--- src/rtl/mips_pkg.sv ---
// rtl/mips_pkg.sv - MIPS opcode/funct constants, register ids and sequencer types
package mips_pkg;

    localparam logic [5:0] OP_RTYPE = 6'h00;
    localparam logic [5:0] OP_J     = 6'h02;
    localparam logic [5:0] OP_JAL   = 6'h03;
    localparam logic [5:0] OP_BEQ   = 6'h04;
    localparam logic [5:0] OP_BNE   = 6'h05;
    localparam logic [5:0] OP_ADDI  = 6'h08;
    localparam logic [5:0] OP_SLTI  = 6'h0A;
    localparam logic [5:0] OP_ANDI  = 6'h0C;
    localparam logic [5:0] OP_ORI   = 6'h0D;
    localparam logic [5:0] OP_LUI   = 6'h0F;
    localparam logic [5:0] OP_LW    = 6'h23;
    localparam logic [5:0] OP_SW    = 6'h2B;

    localparam logic [5:0] FN_JR    = 6'h08;

    localparam logic [4:0] REG_ZERO = 5'd0;
    localparam logic [4:0] REG_RA   = 5'd31;

    typedef enum logic [2:0] {
        ST_IDLE,
        ST_READ,
        ST_ISSUE,
        ST_WAIT_RES,
        ST_WRITE
    } rf_state_t;

    // Instruction fields the sequencer needs; shamt and the immediate are not kept.
    typedef struct packed {
        logic [5:0] opcode;
        logic [4:0] rs;
        logic [4:0] rt;
        logic [4:0] rd;
        logic [5:0] funct;
    } instr_fields_t;

endpackage

--- src/rtl/rf_dest_decode.sv ---
// rtl/rf_dest_decode.sv - maps an instruction to {writes, destination register}
//   opcode/rt/rd/funct : instruction fields
//   writes             : instruction produces a register write-back
//   dest               : destination register (rd for R-type, 31 for jal, rt otherwise)
module rf_dest_decode
    import mips_pkg::*;
#(
    parameter int ADDR_W = 5
) (
    input  logic [5:0]        opcode,
    input  logic [4:0]        rt,
    input  logic [4:0]        rd,
    input  logic [5:0]        funct,
    output logic              writes,
    output logic [ADDR_W-1:0] dest
);

    always_comb begin
        writes = 1'b0;
        dest   = ADDR_W'(rt);
        case (opcode)
            OP_RTYPE: begin
                writes = (funct != FN_JR);
                dest   = ADDR_W'(rd);
            end
            OP_JAL: begin
                writes = 1'b1;
                dest   = ADDR_W'(REG_RA);
            end
            OP_ADDI, OP_SLTI, OP_ANDI, OP_ORI, OP_LUI, OP_LW: begin
                writes = 1'b1;
            end
            OP_SW, OP_BEQ, OP_BNE, OP_J: begin
                writes = 1'b0;
            end
            default: begin
                writes = 1'b0;
            end
        endcase
    end

endmodule

--- src/rtl/rf_access_ctrl.sv ---
// rtl/rf_access_ctrl.sv - register file read/operand issue/write-back sequencer
//   CLK/RST                   : clock, synchronous active-high reset
//   INSTR_VALID/READY, INSTR  : instruction intake, accepted only in IDLE
//   RFRA1/2, RFRD1/2          : register file read port (rs, rt)
//   OPS_VALID/READY, OPA/OPB  : operands to execute
//   RES_VALID/READY, RES_DATA : result from execute
//   RFWE/RFWA/RFWD            : registered write-back port
module rf_access_ctrl
    import mips_pkg::*;
#(
    parameter int DATA_W = 32,
    parameter int ADDR_W = 5
) (
    input  logic              CLK,
    input  logic              RST,
    input  logic              INSTR_VALID,
    output logic              INSTR_READY,
    input  logic [31:0]       INSTR,
    output logic [ADDR_W-1:0] RFRA1,
    output logic [ADDR_W-1:0] RFRA2,
    input  logic [DATA_W-1:0] RFRD1,
    input  logic [DATA_W-1:0] RFRD2,
    output logic              OPS_VALID,
    input  logic              OPS_READY,
    output logic [DATA_W-1:0] OPA,
    output logic [DATA_W-1:0] OPB,
    input  logic              RES_VALID,
    output logic              RES_READY,
    input  logic [DATA_W-1:0] RES_DATA,
    output logic              RFWE,
    output logic [ADDR_W-1:0] RFWA,
    output logic [DATA_W-1:0] RFWD
);

    rf_state_t     state_q, state_d;
    instr_fields_t instr_q, instr_d;
    logic [DATA_W-1:0] opa_q, opa_d;
    logic [DATA_W-1:0] opb_q, opb_d;
    logic              rfwe_q, rfwe_d;
    logic [ADDR_W-1:0] rfwa_q, rfwa_d;
    logic [DATA_W-1:0] rfwd_q, rfwd_d;

    logic              dest_writes;
    logic [ADDR_W-1:0] dest_reg;

    // shamt plays no part in operand fetch or write-back
    logic unused_shamt;
    assign unused_shamt = ^INSTR[10:6];

    rf_dest_decode #(
        .ADDR_W (ADDR_W)
    ) u_dest_decode (
        .opcode (instr_q.opcode),
        .rt     (instr_q.rt),
        .rd     (instr_q.rd),
        .funct  (instr_q.funct),
        .writes (dest_writes),
        .dest   (dest_reg)
    );

    always_comb begin
        state_d     = state_q;
        instr_d     = instr_q;
        opa_d       = opa_q;
        opb_d       = opb_q;
        rfwe_d      = 1'b0;
        rfwa_d      = rfwa_q;
        rfwd_d      = rfwd_q;
        INSTR_READY = 1'b0;
        OPS_VALID   = 1'b0;
        RES_READY   = 1'b0;

        case (state_q)
            ST_IDLE: begin
                INSTR_READY = 1'b1;
                if (INSTR_VALID) begin
                    instr_d = '{opcode: INSTR[31:26], rs: INSTR[25:21], rt: INSTR[20:16],
                                rd: INSTR[15:11], funct: INSTR[5:0]};
                    state_d = ST_READ;
                end
            end
            ST_READ: begin
                // The register file does not hardwire $0, so mask it here.
                opa_d   = (instr_q.rs == REG_ZERO) ? '0 : RFRD1;
                opb_d   = (instr_q.rt == REG_ZERO) ? '0 : RFRD2;
                state_d = ST_ISSUE;
            end
            ST_ISSUE: begin
                OPS_VALID = 1'b1;
                if (OPS_READY) begin
                    state_d = ST_WAIT_RES;
                end
            end
            ST_WAIT_RES: begin
                RES_READY = 1'b1;
                if (RES_VALID) begin
                    rfwa_d = dest_reg;
                    rfwd_d = RES_DATA;
                    // A write to $0 is swallowed: result accepted, no write-back cycle.
                    if (dest_writes && (dest_reg != '0)) begin
                        rfwe_d  = 1'b1;
                        state_d = ST_WRITE;
                    end else begin
                        state_d = ST_IDLE;
                    end
                end
            end
            ST_WRITE: begin
                state_d = ST_IDLE;
            end
            default: begin
                state_d = ST_IDLE;
            end
        endcase
    end

    always_ff @(posedge CLK) begin
        if (RST) begin
            state_q <= ST_IDLE;
            instr_q <= '0;
            opa_q   <= '0;
            opb_q   <= '0;
            rfwe_q  <= 1'b0;
            rfwa_q  <= '0;
            rfwd_q  <= '0;
        end else begin
            state_q <= state_d;
            instr_q <= instr_d;
            opa_q   <= opa_d;
            opb_q   <= opb_d;
            rfwe_q  <= rfwe_d;
            rfwa_q  <= rfwa_d;
            rfwd_q  <= rfwd_d;
        end
    end

    assign RFRA1 = ADDR_W'(instr_q.rs);
    assign RFRA2 = ADDR_W'(instr_q.rt);
    assign OPA   = opa_q;
    assign OPB   = opb_q;
    assign RFWE  = rfwe_q;
    assign RFWA  = rfwa_q;
    assign RFWD  = rfwd_q;

endmodule

--- config.mk ---
export PLATFORM = asap7
export DESIGN_NAME = rf_access_ctrl
export DESIGN_NICKNAME = d
export VERILOG_FILES = /design/src/rtl/mips_pkg.sv /design/src/rtl/rf_dest_decode.sv /design/src/rtl/rf_access_ctrl.sv
export SDC_FILE = /design/constraint.sdc
export NUM_CORES = 1
export LEC_CHECK = 0
export ABC_AREA = 1
export BUFFER_PORTS_ARGS = -buffer_cell BUFx2_ASAP7_75t_R
export CAP_MARGIN = 20
export CELL_PAD_IN_SITES_DETAIL_PLACEMENT = 1
export CELL_PAD_IN_SITES_GLOBAL_PLACEMENT = 1
export CORE_ASPECT_RATIO = 1.2
export CORE_UTILIZATION = 39
export CORNER = TC
export CTS_CLUSTER_SIZE = 25
export DETAILED_ROUTE_END_ITERATION = 8
export GPL_ROUTABILITY_DRIVEN = 0
export PLACE_DENSITY_LB_ADDON = 0.08
export SYNTH_ARGS = -nofsm -noshare
export SYNTH_HDL_FRONTEND = slang
export SYNTH_SLANG_ARGS = --single-unit
--- constraint.sdc ---
# times in ps, capacitances in fF
create_clock -name CLK -period 260 [get_ports CLK]
set_input_delay 78 -clock CLK [delete_from_list [all_inputs] [get_ports CLK]]
set_output_delay 78 -clock CLK [all_outputs]
set_load 2 [all_outputs]
==> run_results.csv, run 1 <==
group,metric,value,unit
flow_run,cap_violations,0,
clock_network,cts.htree.levels,4,
power,power.static_leakage,0.1178,µW
worst_setup_path,path_delay_family,"flip-flops",
final_layout,layout-drive-gt1-share,0.5735,
synthesis,synthDistinctLibCells,27,
placement,place_hpwl,1.644,mm
placement,port_buffers,242,
routing,dr.pass1.iters,2,
clock_network,clock-sinks,132,
synthesis,netlist.area_leader.share,0.4353,
floorplanning,die_w,15.75,µm
sta,finalSetupViolCount,3,
routing,dr.first_iter.drc_count,70,
clock_network,cts_tree,"done",
power,power_density,18330,nW/µm²
final_layout,stdcell_area,115.3,µm²
routing,wl_per_cell,2.039,µm
global_route,grtUsageTotal,0.09145,
sta,hold_violations,0,
synthesis,avgSynthCellArea,0.1265,µm²
worst_setup_path,rr_startpoint,"state_q[0]$_SDFFE_PP0P_",
worst_setup_path,cpMaxStageDelayCell,"DFFHQNx1",
final_layout,final_nets,1073,
worst_setup_path,ff2ff_setup_slack,5,ps
worst_setup_path,cp.depth,3,
synthesis,synth-main-ff-cell,"DFFHQNx1",
worst_setup_path,critical_path_class,"flop to output pin",
synthesis,syn_area,88.43,µm²
final_layout,fillers,1588,
worst_setup_path,worst-path-buf-inv,2,
sta,max-slew-margin-rel,0.6907,
worst_setup_path,worstPathRequired,182,ps
run_status,status,"finished with violations",
final_layout,area_growth,30.37,%
run_status,violations,"negative setup slack",
floorplanning,core,222.2,µm²
clock_network,cts_buffers,17,
worst_setup_path,cp.arrival,214,ps
clock_network,ctsLongestPathBuffers,2,
worst_setup_path,cp-end-kind,"output pin",
routing,wl,2.186,mm
floorplanning,die_area,291.2,µm²
synthesis,synth-seq-cells,132,
synthesis,synthTopCellsByArea,"DFFHQNx1 (44%), OA21x2 (15%), AO21x1 (6.7%), INVx1 (6.2%), AND2x4 (5.3%)",
worst_setup_path,r2r_end,"RFWD[19]$_SDFFE_PP0P_",
sta,fin_skew,6.339,ps
routing,dr_total_vias,6522,
synthesis,synthCells,699,
floorplanning,die_y,18.49,µm
routing,drc,0,
worst_setup_path,startpoint,"state_q[0]$_SDFFE_PP0P_",
global_route,grt_pass1_wl,3.403,mm
placement,place_area,106.9,µm²
sta,fin_ws,-31.93,ps
routing,ant_nets,0,
clock_network,cts-root-buf,"BUFx4",
sta,fin_crit,291.9,ps
worst_setup_path,start_kind,"flop",
sta,setup_tns,-89.45,ps
final_layout,regArea,38.49,µm²
worst_setup_path,endpoint,"RES_READY",
floorplanning,start_util,0.3980,
sta,fmax,3.425,GHz
floorplanning,rows,60,
clock_network,cts.clk_slew.worst_paths,15,ps
global_route,grt_pass1_vias,6889,
worst_setup_path,reg2reg_depth,7,
worst_setup_path,cp_slowest_stage_delay,65,ps
synthesis,yosysWarnings,1,
power,ir_drop,0.005086,V
final_layout,diodes,0,
clock_network,clock_latency,84,ps
sta,drv_slew,0,
final_layout,multi_input_area,39.16,µm²
global_route,grt_max_degree,66,
worst_hold_path,hp-class,"primary input to flop",
sta,worst_pin_slew,98.96,ps
worst_setup_path,crit_path_cell_trace,"INVx1 > AND3x4 > BUFx6f",
worst_setup_path,cp_max_fo,3,
floorplanning,ioPinCount,248,
sta,rsz0062_at_grt,"yes",
global_route,grt-ovfl-total,0,
routing,viasPerCell,6.084,
synthesis,ys_seq_area_frac,0.4353,
sta,finalCritPeriodShare,1.123,
synthesis,async_flop_share,0,
synthesis,synth_area_leader_cell,"DFFHQNx1",
synthesis,synth_fp_nets,832,
-- sequential cells by signal, summed over array words and instances (netlist names) --
signal / flops
OPA: 32
OPB: 32
RFWD: 32
instr_q: 17
RFRA1: 5
RFRA2: 5
RFWA: 5
state_q: 3
RFWE: 1
-- kinds of logic after synthesis --
family          count (synthesis)  share of synthesized area
compound gates                247                     0.2847
buf+inv                       188                     0.1218
flops                         132                     0.4353
simple gates                  132                     0.1581
-- cell usage after synthesis (all sizes together), types with 3 or more instances --
library cell	n
AND2	68
AND3	3
AO21	68
AOI21	12
BUF	57
DFFHQN	132
INV	131
NAND2	45
NOR2	9
OA21	129
OA211	27
OAI21	8
-- layout by cell type, fill, tap and decap left out --
master / n
NOR2x2: 1
INVx1: 124
NAND2x1: 42
OR3x1: 2
BUFx4: 1
INVx2: 4
AND2x2: 36
AOI221x1: 2
OA21x2: 129
DFFHQNx1: 132
BUFx24: 3
OA211x2: 27
BUFx3: 39
BUFx4f: 2
BUFx10: 22
AND3x4: 1
INVx6: 1
AND2x4: 32
INVx3: 4
AO21x1: 68
OR4x1: 1
BUFx6f: 13
BUFx2: 228
OAI21x1: 8
NAND2x2: 3
AOI211x1: 1
NOR2x1: 8
AND3x1: 2
NAND3x1: 2
AOI21x1: 12
OR5x1: 2
-- worst min path at each step --
stage | to | depth (start not counted) | start
floorplan | RFWA[1]$_SDFFE_PP0P_ | 1 | RFWA[1]$_SDFFE_PP0P_
global placement | RFWA[1]$_SDFFE_PP0P_ | 1 | RFWA[1]$_SDFFE_PP0P_
detailed placement | RFWA[1]$_SDFFE_PP0P_ | 1 | RFWA[1]$_SDFFE_PP0P_
CTS | RFWD[13]$_SDFFE_PP0P_ | 2 | RES_DATA[13]
global route | RFWD[14]$_SDFFE_PP0P_ | 2 | RES_DATA[14]
finish | RFWD[30]$_SDFFE_PP0P_ | 2 | RES_DATA[30]
-- metal layers --
metal  track usage  routed length (µm)  share of wire  up-vias
M1               -                   -              -     2695
M4         0.04133                 194          0.089      147
M3          0.1765                1002           0.46      336
M6               0                   0              0        0
M7               0                   0              0        -
M2          0.1831                 807           0.37     3342
M5         0.05051                 182          0.083        2
-- layout make-up --
type                            instances  area share
Sequential cell                       132      0.3339
Timing Repair Buffer                  279      0.1907
Clock buffer                           29     0.05274
Clock inverter                          2    0.001265
Tap cell                              120     0.03035
Inverter                              131     0.05135
Multi-Input combinational cell        379      0.3397
-- where the power goes --
group	switching (µW)	leakage [µW]	internal, µW
Sequential	31.9	0.0295	731
Clock	244	0.00928	487
Combinational	302	0.0790	317
-- timing repair --
item / 4_1_cts / 5_1_grt
resized for setup: 7 / 17
endpoints found under the setup margin: 9 / 29
pin swaps: 3 / 1
setup buffers: 11 / 8
hold buffers: 0 / 0
-- metrics by stage --
stage / instances / power, µW / setup slack (ps) / util / hold slack (ps)
CTS: 1064 / 2121 / -37.23 / 0.5142 / 14.77
global route: 1072 / 2176 / -41.82 / 0.5188 / 11.96
global placement: 1022 / 1373 / 17.99 / 0.4810 / 61.55
detailed placement: 1022 / 1383 / 13.57 / 0.4810 / 61.14
finish: 1072 / 2113 / -31.93 / 0.5188 / 17.91
floorplan: 699 / 1247 / 14.04 / - / 58.57
No activity file was read; power rests on OpenSTA's default activity.
==> run 2, diff against run 1 <==
--- a/config.mk
+++ b/config.mk
@@ -5,13 +5,12 @@
 export SDC_FILE = /design/constraint.sdc
 export NUM_CORES = 1
 export LEC_CHECK = 0
-export ABC_AREA = 1
 export BUFFER_PORTS_ARGS = -buffer_cell BUFx2_ASAP7_75t_R
 export CAP_MARGIN = 20
 export CELL_PAD_IN_SITES_DETAIL_PLACEMENT = 1
 export CELL_PAD_IN_SITES_GLOBAL_PLACEMENT = 1
 export CORE_ASPECT_RATIO = 1.2
-export CORE_UTILIZATION = 39
+export CORE_UTILIZATION = 38
 export CORNER = TC
 export CTS_CLUSTER_SIZE = 25
 export DETAILED_ROUTE_END_ITERATION = 8
==> run 2 against run 1 <==
Effect of this change: the flow still finishes with violations (negative setup slack); utilization rose by 2.8 points; die area down 2.0%; critical path depth is 1 higher; synthesized cell count decreased by 3.4%; register-to-register slack worse by 3 ps; wire length increased by 6.7%; final cell count grew 4.9%; hold slack got worse by 1.9 ps; combinational power down 20%; power decreased by 11%; sequential share of layout area decreased by 1.3 points; largest cell class is now sequential cells.
==> run_results.csv, run 2 <==
group,metric,value,unit
worst_setup_path,start_kind,"flop",
worst_hold_path,hp-class,"primary input to flop",
synthesis,synth_common_cells,"DFFHQNx1 (132), INVx1 (122), AND3x1 (73), OA21x2 (66), NOR2x1 (65)",
synthesis,yosysMostFrequentCell,"DFFHQNx1",
sta,worst_pin_slew,97.48,ps
synthesis,ys_seq_area_frac,0.4571,
sta,fin_crit,298.1,ps
synthesis,synthTopCellsByArea,"DFFHQNx1 (46%), OA211x2 (8.5%), OA21x2 (8.0%), AND3x1 (7.6%), NOR2x1 (6.8%)",
synthesis,yosysWarnings,1,
final_layout,final_nets,1125,
final_layout,diodes,0,
run_status,status,"finished with violations",
final_layout,final_cell_mix,"BUFx2 (220), DFFHQNx1 (131), INVx1 (114)",
clock_network,cts.htree.levels,4,
routing,drc,0,
placement,placed_cells_incl_taps,1003,
synthesis,synth-seq-cells,132,
sta,rsz0062_at_grt,"yes",
global_route,grt-ovfl-total,0,
routing,viasPerCell,6.339,
routing,dr.pass1.iters,4,
synthesis,synthCells,675,
final_layout,layout-drive-gt1-share,0.5602,
worst_setup_path,ff2ff_setup_slack,2,ps
synthesis,synth-main-ff-cell,"DFFHQNx1",
worst_setup_path,critical_path_class,"flop to output pin",
power,power,1883,µW
clock_network,cts_buffers,17,
routing,ant_nets,0,
global_route,grt_pass1_wl,3.348,mm
floorplanning,core,219.6,µm²
global_route,grt_max_degree,67,
synthesis,synth_fp_nets,808,
clock_network,cts_tree,"done",
synthesis,syn_area,84.20,µm²
global_route,grt_pass1_vias,6882,
synthesis,avgSynthCellArea,0.1247,µm²
worst_setup_path,cp_max_fo,2,
sta,fin_skew,5.841,ps
worst_setup_path,worstPathRequired,182,ps
routing,dr_total_vias,7131,
synthesis,async_flop_share,0,
clock_network,cts-root-buf,"BUFx4",
final_layout,fillers,1606,
sta,fmax,3.355,GHz
power,power_density,15680,nW/µm²
clock_network,clock_latency,84,ps
synthesis,synthDistinctLibCells,24,
placement,place_hpwl,1.602,mm
power,power.static_leakage,0.1314,µW
global_route,grtUsageTotal,0.09079,
final_layout,final_common_cell,"BUFx2",
clock_network,cts.clk_slew.worst_paths,15,ps
synthesis,synth_area_leader_cell,"DFFHQNx1",
placement,port_buffers,242,
routing,dr.first_iter.drc_count,114,
power,ir_drop,0.004747,V
floorplanning,die_area,285.4,µm²
worst_setup_path,cp-end-kind,"output pin",
sta,hold_violations,0,
sta,max-slew-margin-rel,0.6954,
synthesis,netlist.area_leader.share,0.4571,
sta,finalSetupViolCount,3,
floorplanning,die_w,15.59,µm
run_status,violations,"negative setup slack",
final_layout,area_growth,42.61,%
floorplanning,rows,60,
floorplanning,start_util,0.3835,
clock_network,clock-sinks,132,
routing,wl,2.333,mm
worst_setup_path,cp.arrival,220,ps
sta,fin_ws,-38.10,ps
final_layout,stdcell_count,1125,
sta,drv_slew,0,
flow_run,cap_violations,0,
floorplanning,ioPinCount,248,
routing,wl_per_cell,2.074,µm
sta,finalCritPeriodShare,1.147,
clock_network,ctsLongestPathBuffers,2,
floorplanning,die_y,18.31,µm
run 2: cell count changes after synthesis, moves of 4 or more:
cell / before / now
AND4x1: 0 / 5
OAI21x1: 8 / 0
AND3x1: 2 / 73
AND2x2: 36 / 1
AO21x1: 68 / 25
BUFx6f: 8 / 4
NAND2x1: 42 / 15
OR2x2: 0 / 32
AOI21x1: 12 / 1
AND2x4: 32 / 0
OA21x2: 129 / 66
OA211x2: 27 / 61
NOR2x1: 8 / 65
run 2: timing repair:
item                       in CTS  in global routing
setup buffers                  14                 71
setup endpoints to repair       9                174
gates cloned                    0                  6
pin swaps                       3                  5
hold buffers                    0                  0
resized for setup              19                 46
run 2: power breakdown:
part | internal (µW) | leakage [µW] | switching [µW]
sequential | 682 | 0.0293 | 28.8
clock | 406 | 0.00840 | 273
combinational | 266 | 0.0936 | 227
run 2: path summary, 6_finish.rpt:
check / depth (start not counted) / endpoint / startpoint
worst min register to register: 2 / RFWA[0]$_SDFFE_PP0P_ / RFWA[0]$_SDFFE_PP0P_
worst min-delay path: 2 / RFWA[0]$_SDFFE_PP0P_ / RST
worst max register to register: 7 / RFWD[29]$_SDFFE_PP0P_ / state_q[2]$_SDFFE_PP0P_
worst max-delay path: 4 / RES_READY / state_q[0]$_SDFFE_PP0P_
run 2: kinds of logic after synthesis:
kind of cell	Yosys count	synth area share
simple gates	202	0.2145
buf+inv	182	0.1212
flops	132	0.4571
compound gates	159	0.2071
run 2: final cells by class:
cell class              count  area (µm²)  area share
clock inverters            10       1.181    0.009835
flip-flops and latches    132       38.51      0.3207
multi-input cells         361       35.74      0.2976
clock buffers              22       4.768     0.03970
well taps                 120       3.499     0.02914
repair buffers            357       30.85      0.2569
inverters                 123       5.540     0.04614
run 2: per-stage QoR:
step | setup TNS [ps] | setup slack [ps] | instance area [µm²] | hold slack [ps] | util
floorplan | 0 | 18.41 | 84.20 | 57.84 | -
global placement | 0 | 4.133 | 103.5 | 61.32 | 0.4716
detailed placement | -3.922 | -2.154 | 103.5 | 61.58 | 0.4716
CTS | -349.3 | -39.05 | 111.3 | 12.79 | 0.5068
global route | -161.4 | -49.20 | 120.1 | 11.41 | 0.5469
finish | -100.3 | -38.10 | 120.1 | 15.99 | 0.5469
run 2: layer usage:
layer | routed length (µm) | track usage | up-vias
M6 | 0 | 0 | 0
M3 | 1127 | 0.1805 | 391
M4 | 210 | 0.04287 | 160
M7 | 0 | 0 | -
M2 | 844 | 0.1796 | 3756
M5 | 151 | 0.04421 | 0
M1 | - | - | 2824
run 2: worst max-delay path: stages (launching register included):
cell,delay (ps)
DFFHQNx1,55
INVx1,17
BUFx3,20
AND3x1,25
BUFx3,20
==> run 3, diff against run 2 <==
--- a/config.mk
+++ b/config.mk
@@ -10,12 +10,15 @@
 export CELL_PAD_IN_SITES_DETAIL_PLACEMENT = 1
 export CELL_PAD_IN_SITES_GLOBAL_PLACEMENT = 1
 export CORE_ASPECT_RATIO = 1.2
-export CORE_UTILIZATION = 38
+export CORE_UTILIZATION = 34
 export CORNER = TC
 export CTS_CLUSTER_SIZE = 25
 export DETAILED_ROUTE_END_ITERATION = 8
 export GPL_ROUTABILITY_DRIVEN = 0
 export PLACE_DENSITY_LB_ADDON = 0.08
+export SKIP_CTS_REPAIR_TIMING = 1
 export SYNTH_ARGS = -nofsm -noshare
 export SYNTH_HDL_FRONTEND = slang
+export SYNTH_HIERARCHICAL = 1
+export SYNTH_MINIMUM_KEEP_SIZE = 0
 export SYNTH_SLANG_ARGS = --single-unit
==> run 3 against run 2 <==
Effect of this change: the run still ends with negative setup slack unresolved; fmax decreased by 3.0%; critical path type unchanged; register-to-register slack got worse by 35 ps; highest routed layer unchanged; area after synthesis decreased by 8.2%; utilization decreased by 8.3 points; sequential cell count unchanged; sequential share of layout area increased by 5.3 points; design area decreased by 14%; non-clock buffer count decreased by 71; sequential power decreased by 5.3%; clock power decreased by 9.6%; critical path depth decreased by 1; combinational power decreased by 43%.
==> run_results.csv, run 3 <==
group,metric,value,unit
run_status,status,"finished with violations",
run_status,violations,"negative setup slack",
routing,wl,2.077,mm
floorplanning,core,222.2,µm²
floorplanning,die_w,15.76,µm
placement,place_area,95.46,µm²
synthesis,synth-main-ff-cell,"DFFHQNx1",
sta,worst_pin_slew,104.9,ps
routing,ant_nets,0,
clock_network,cts_buffers,17,
worst_setup_path,worstPathRequired,182,ps
synthesis,netlist.area_leader.share,0.4979,
floorplanning,start_util,0.3479,
synthesis,synth_fp_nets,703,
clock_network,ctsLongestPathBuffers,2,
final_layout,area_growth,33.31,%
synthesis,synthDistinctLibCells,28,
worst_setup_path,ff2ff_setup_slack,-32,ps
power,power_density,15230,nW/µm²
sta,max-slew-margin-rel,0.6721,
routing,m2_length,770,µm
routing,dr.first_iter.drc_count,190,
global_route,grtUsageTotal,0.08396,
sta,finalSetupViolCount,10,
global_route,grt-ovfl-total,0,
floorplanning,die_y,18.52,µm
sta,fin_ws,-47.24,ps
synthesis,synthCells,570,
global_route,grt_pass1_vias,6232,
synthesis,ys_seq_area_frac,0.4979,
worst_setup_path,cp-end-kind,"output pin",
synthesis,synth_common_cells,"DFFHQNx1 (132), INVx1 (126), OA211x2 (65), BUFx2 (40), OR5x1 (39)",
sta,fin_crit,307.2,ps
worst_hold_path,hp-class,"primary input to flop",
synthesis,yosysWarnings,33,
final_layout,diodes,0,
synthesis,synth-seq-cells,132,
synthesis,syn_area,77.30,µm²
clock_network,cts.htree.levels,4,
synthesis,yosysMostFrequentCell,"DFFHQNx1",
routing,m3_length,986,µm
routing,viasPerCell,6.624,
routing,wl_m4,181,µm
worst_setup_path,cp_max_fo,7,
final_layout,layout-drive-gt1-share,0.5811,
placement,place_hpwl,1.550,mm
routing,dr.pass1.iters,4,
synthesis,async_flop_share,0,
floorplanning,rows,60,
synthesis,synthTopCellsByArea,"DFFHQNx1 (50%), OA211x2 (9.8%), INVx1 (7.1%), OR5x1 (5.9%), AO32x2 (5.4%)",
worst_setup_path,critical_path_class,"flop to output pin",
final_layout,final_common_cell,"BUFx2",
sta,fmax,3.255,GHz
routing,dr_total_vias,6266,
clock_network,cts.clk_slew.worst_paths,16,ps
worst_setup_path,cp.arrival,229,ps
routing,wl_per_cell,2.196,µm
sta,fin_skew,6.636,ps
placement,post-place-ws,-22.46,ps
sta,drv_slew,0,
power,power.static_leakage,0.1000,µW
synthesis,synth_area_leader_cell,"DFFHQNx1",
final_layout,stdcell_area,103.1,µm²
clock_network,cts-root-buf,"BUFx4",
sta,rsz0062_at_grt,"yes",
floorplanning,ioPinCount,248,
global_route,grt_max_degree,47,
clock_network,cts_tree,"done",
worst_setup_path,start_kind,"flop",
synthesis,avgSynthCellArea,0.1356,µm²
sta,finalCritPeriodShare,1.182,
clock_network,clock_latency,85,ps
routing,drc,0,
clock_network,clock-sinks,132,
placement,port_buffers,242,
final_layout,final_util,0.4638,
global_route,grt_pass1_wl,3.119,mm
final_layout,final_nets,946,
floorplanning,die_area,291.9,µm²
power,ir_drop,0.005024,V
sta,hold_violations,0,
flow_run,cap_violations,0,
final_layout,final_cell_mix,"BUFx2 (235), DFFHQNx1 (129), INVx1 (121)",
run 3: through the flow:
stage / hold WS, ps / TNS (ps) / power, µW / std cells
finish: 16.18 / -337.6 / 1570 / 946
global route: 9.982 / -416.8 / 1615 / 946
CTS: 14.42 / -400.0 / 1569 / 928
detailed placement: 63.53 / -144.9 / 965.3 / 896
global placement: 62.90 / -125.8 / 961.6 / 896
floorplan: 71.56 / -86.49 / 897.2 / 570
run 3: logic make-up (layout without fill, tap and decap cells):
| group | count (synthesis) | after routing | synth area share |
|---|---|---|---|
| buffers and inverters | 202 | 458 | 0.1550 |
| and+or+nand+nor | 97 | 97 | 0.1296 |
| AOI/OAI and AO/OA | 139 | 139 | 0.2175 |
| DFF | 132 | 132 | 0.4979 |
run 3: path summary, 6_finish.rpt:
path / start / end / cells past startpoint
worst max-delay path: state_q[0]$_SDFFE_PP0P_ / RES_READY / 3
worst min-delay path: RFRD1[4] / OPA[4]$_SDFFE_PP0P_ / 2
worst max register to register: instr_q[26]$_SDFFE_PP0P_ / RFWA[3]$_SDFFE_PP0P_ / 7
worst min register to register: OPA[6]$_SDFFE_PP0P_ / OPA[6]$_SDFFE_PP0P_ / 2
run 3: metal layers:
metal / GRT usage / vias up / share of wire
M1: - / 2498 / -
M2: 0.1671 / 3277 / 0.37
M3: 0.1686 / 344 / 0.47
M4: 0.03819 / 147 / 0.087
M5: 0.03826 / 0 / 0.066
M6: 0 / 0 / 0
M7: 0 / - / 0
run 3: power by group:
group / leakage [µW] / internal [µW] / total [µW] / switching, µW
Sequential: 0.0294 / 660 / 673 / 13.0
Clock: 0.00731 / 342 / 613 / 270
Combinational: 0.0633 / 144 / 283 / 139
run 3: critical path, stage by stage, from the launching register on:
cell	delay (ps)
DFFHQNx2	76
INVx2	20
AND3x1	28
BUFx3	21
run 3: final cells by class:
class / instances / area [µm²]
well taps: 120 / 3.499
fillers: 1461 / 119.1
multi-input cells: 236 / 26.83
repair buffers: 286 / 22.19
clock buffers: 20 / 3.995
flip-flops and latches: 132 / 38.53
inverters: 140 / 6.459
clock inverters: 12 / 1.545
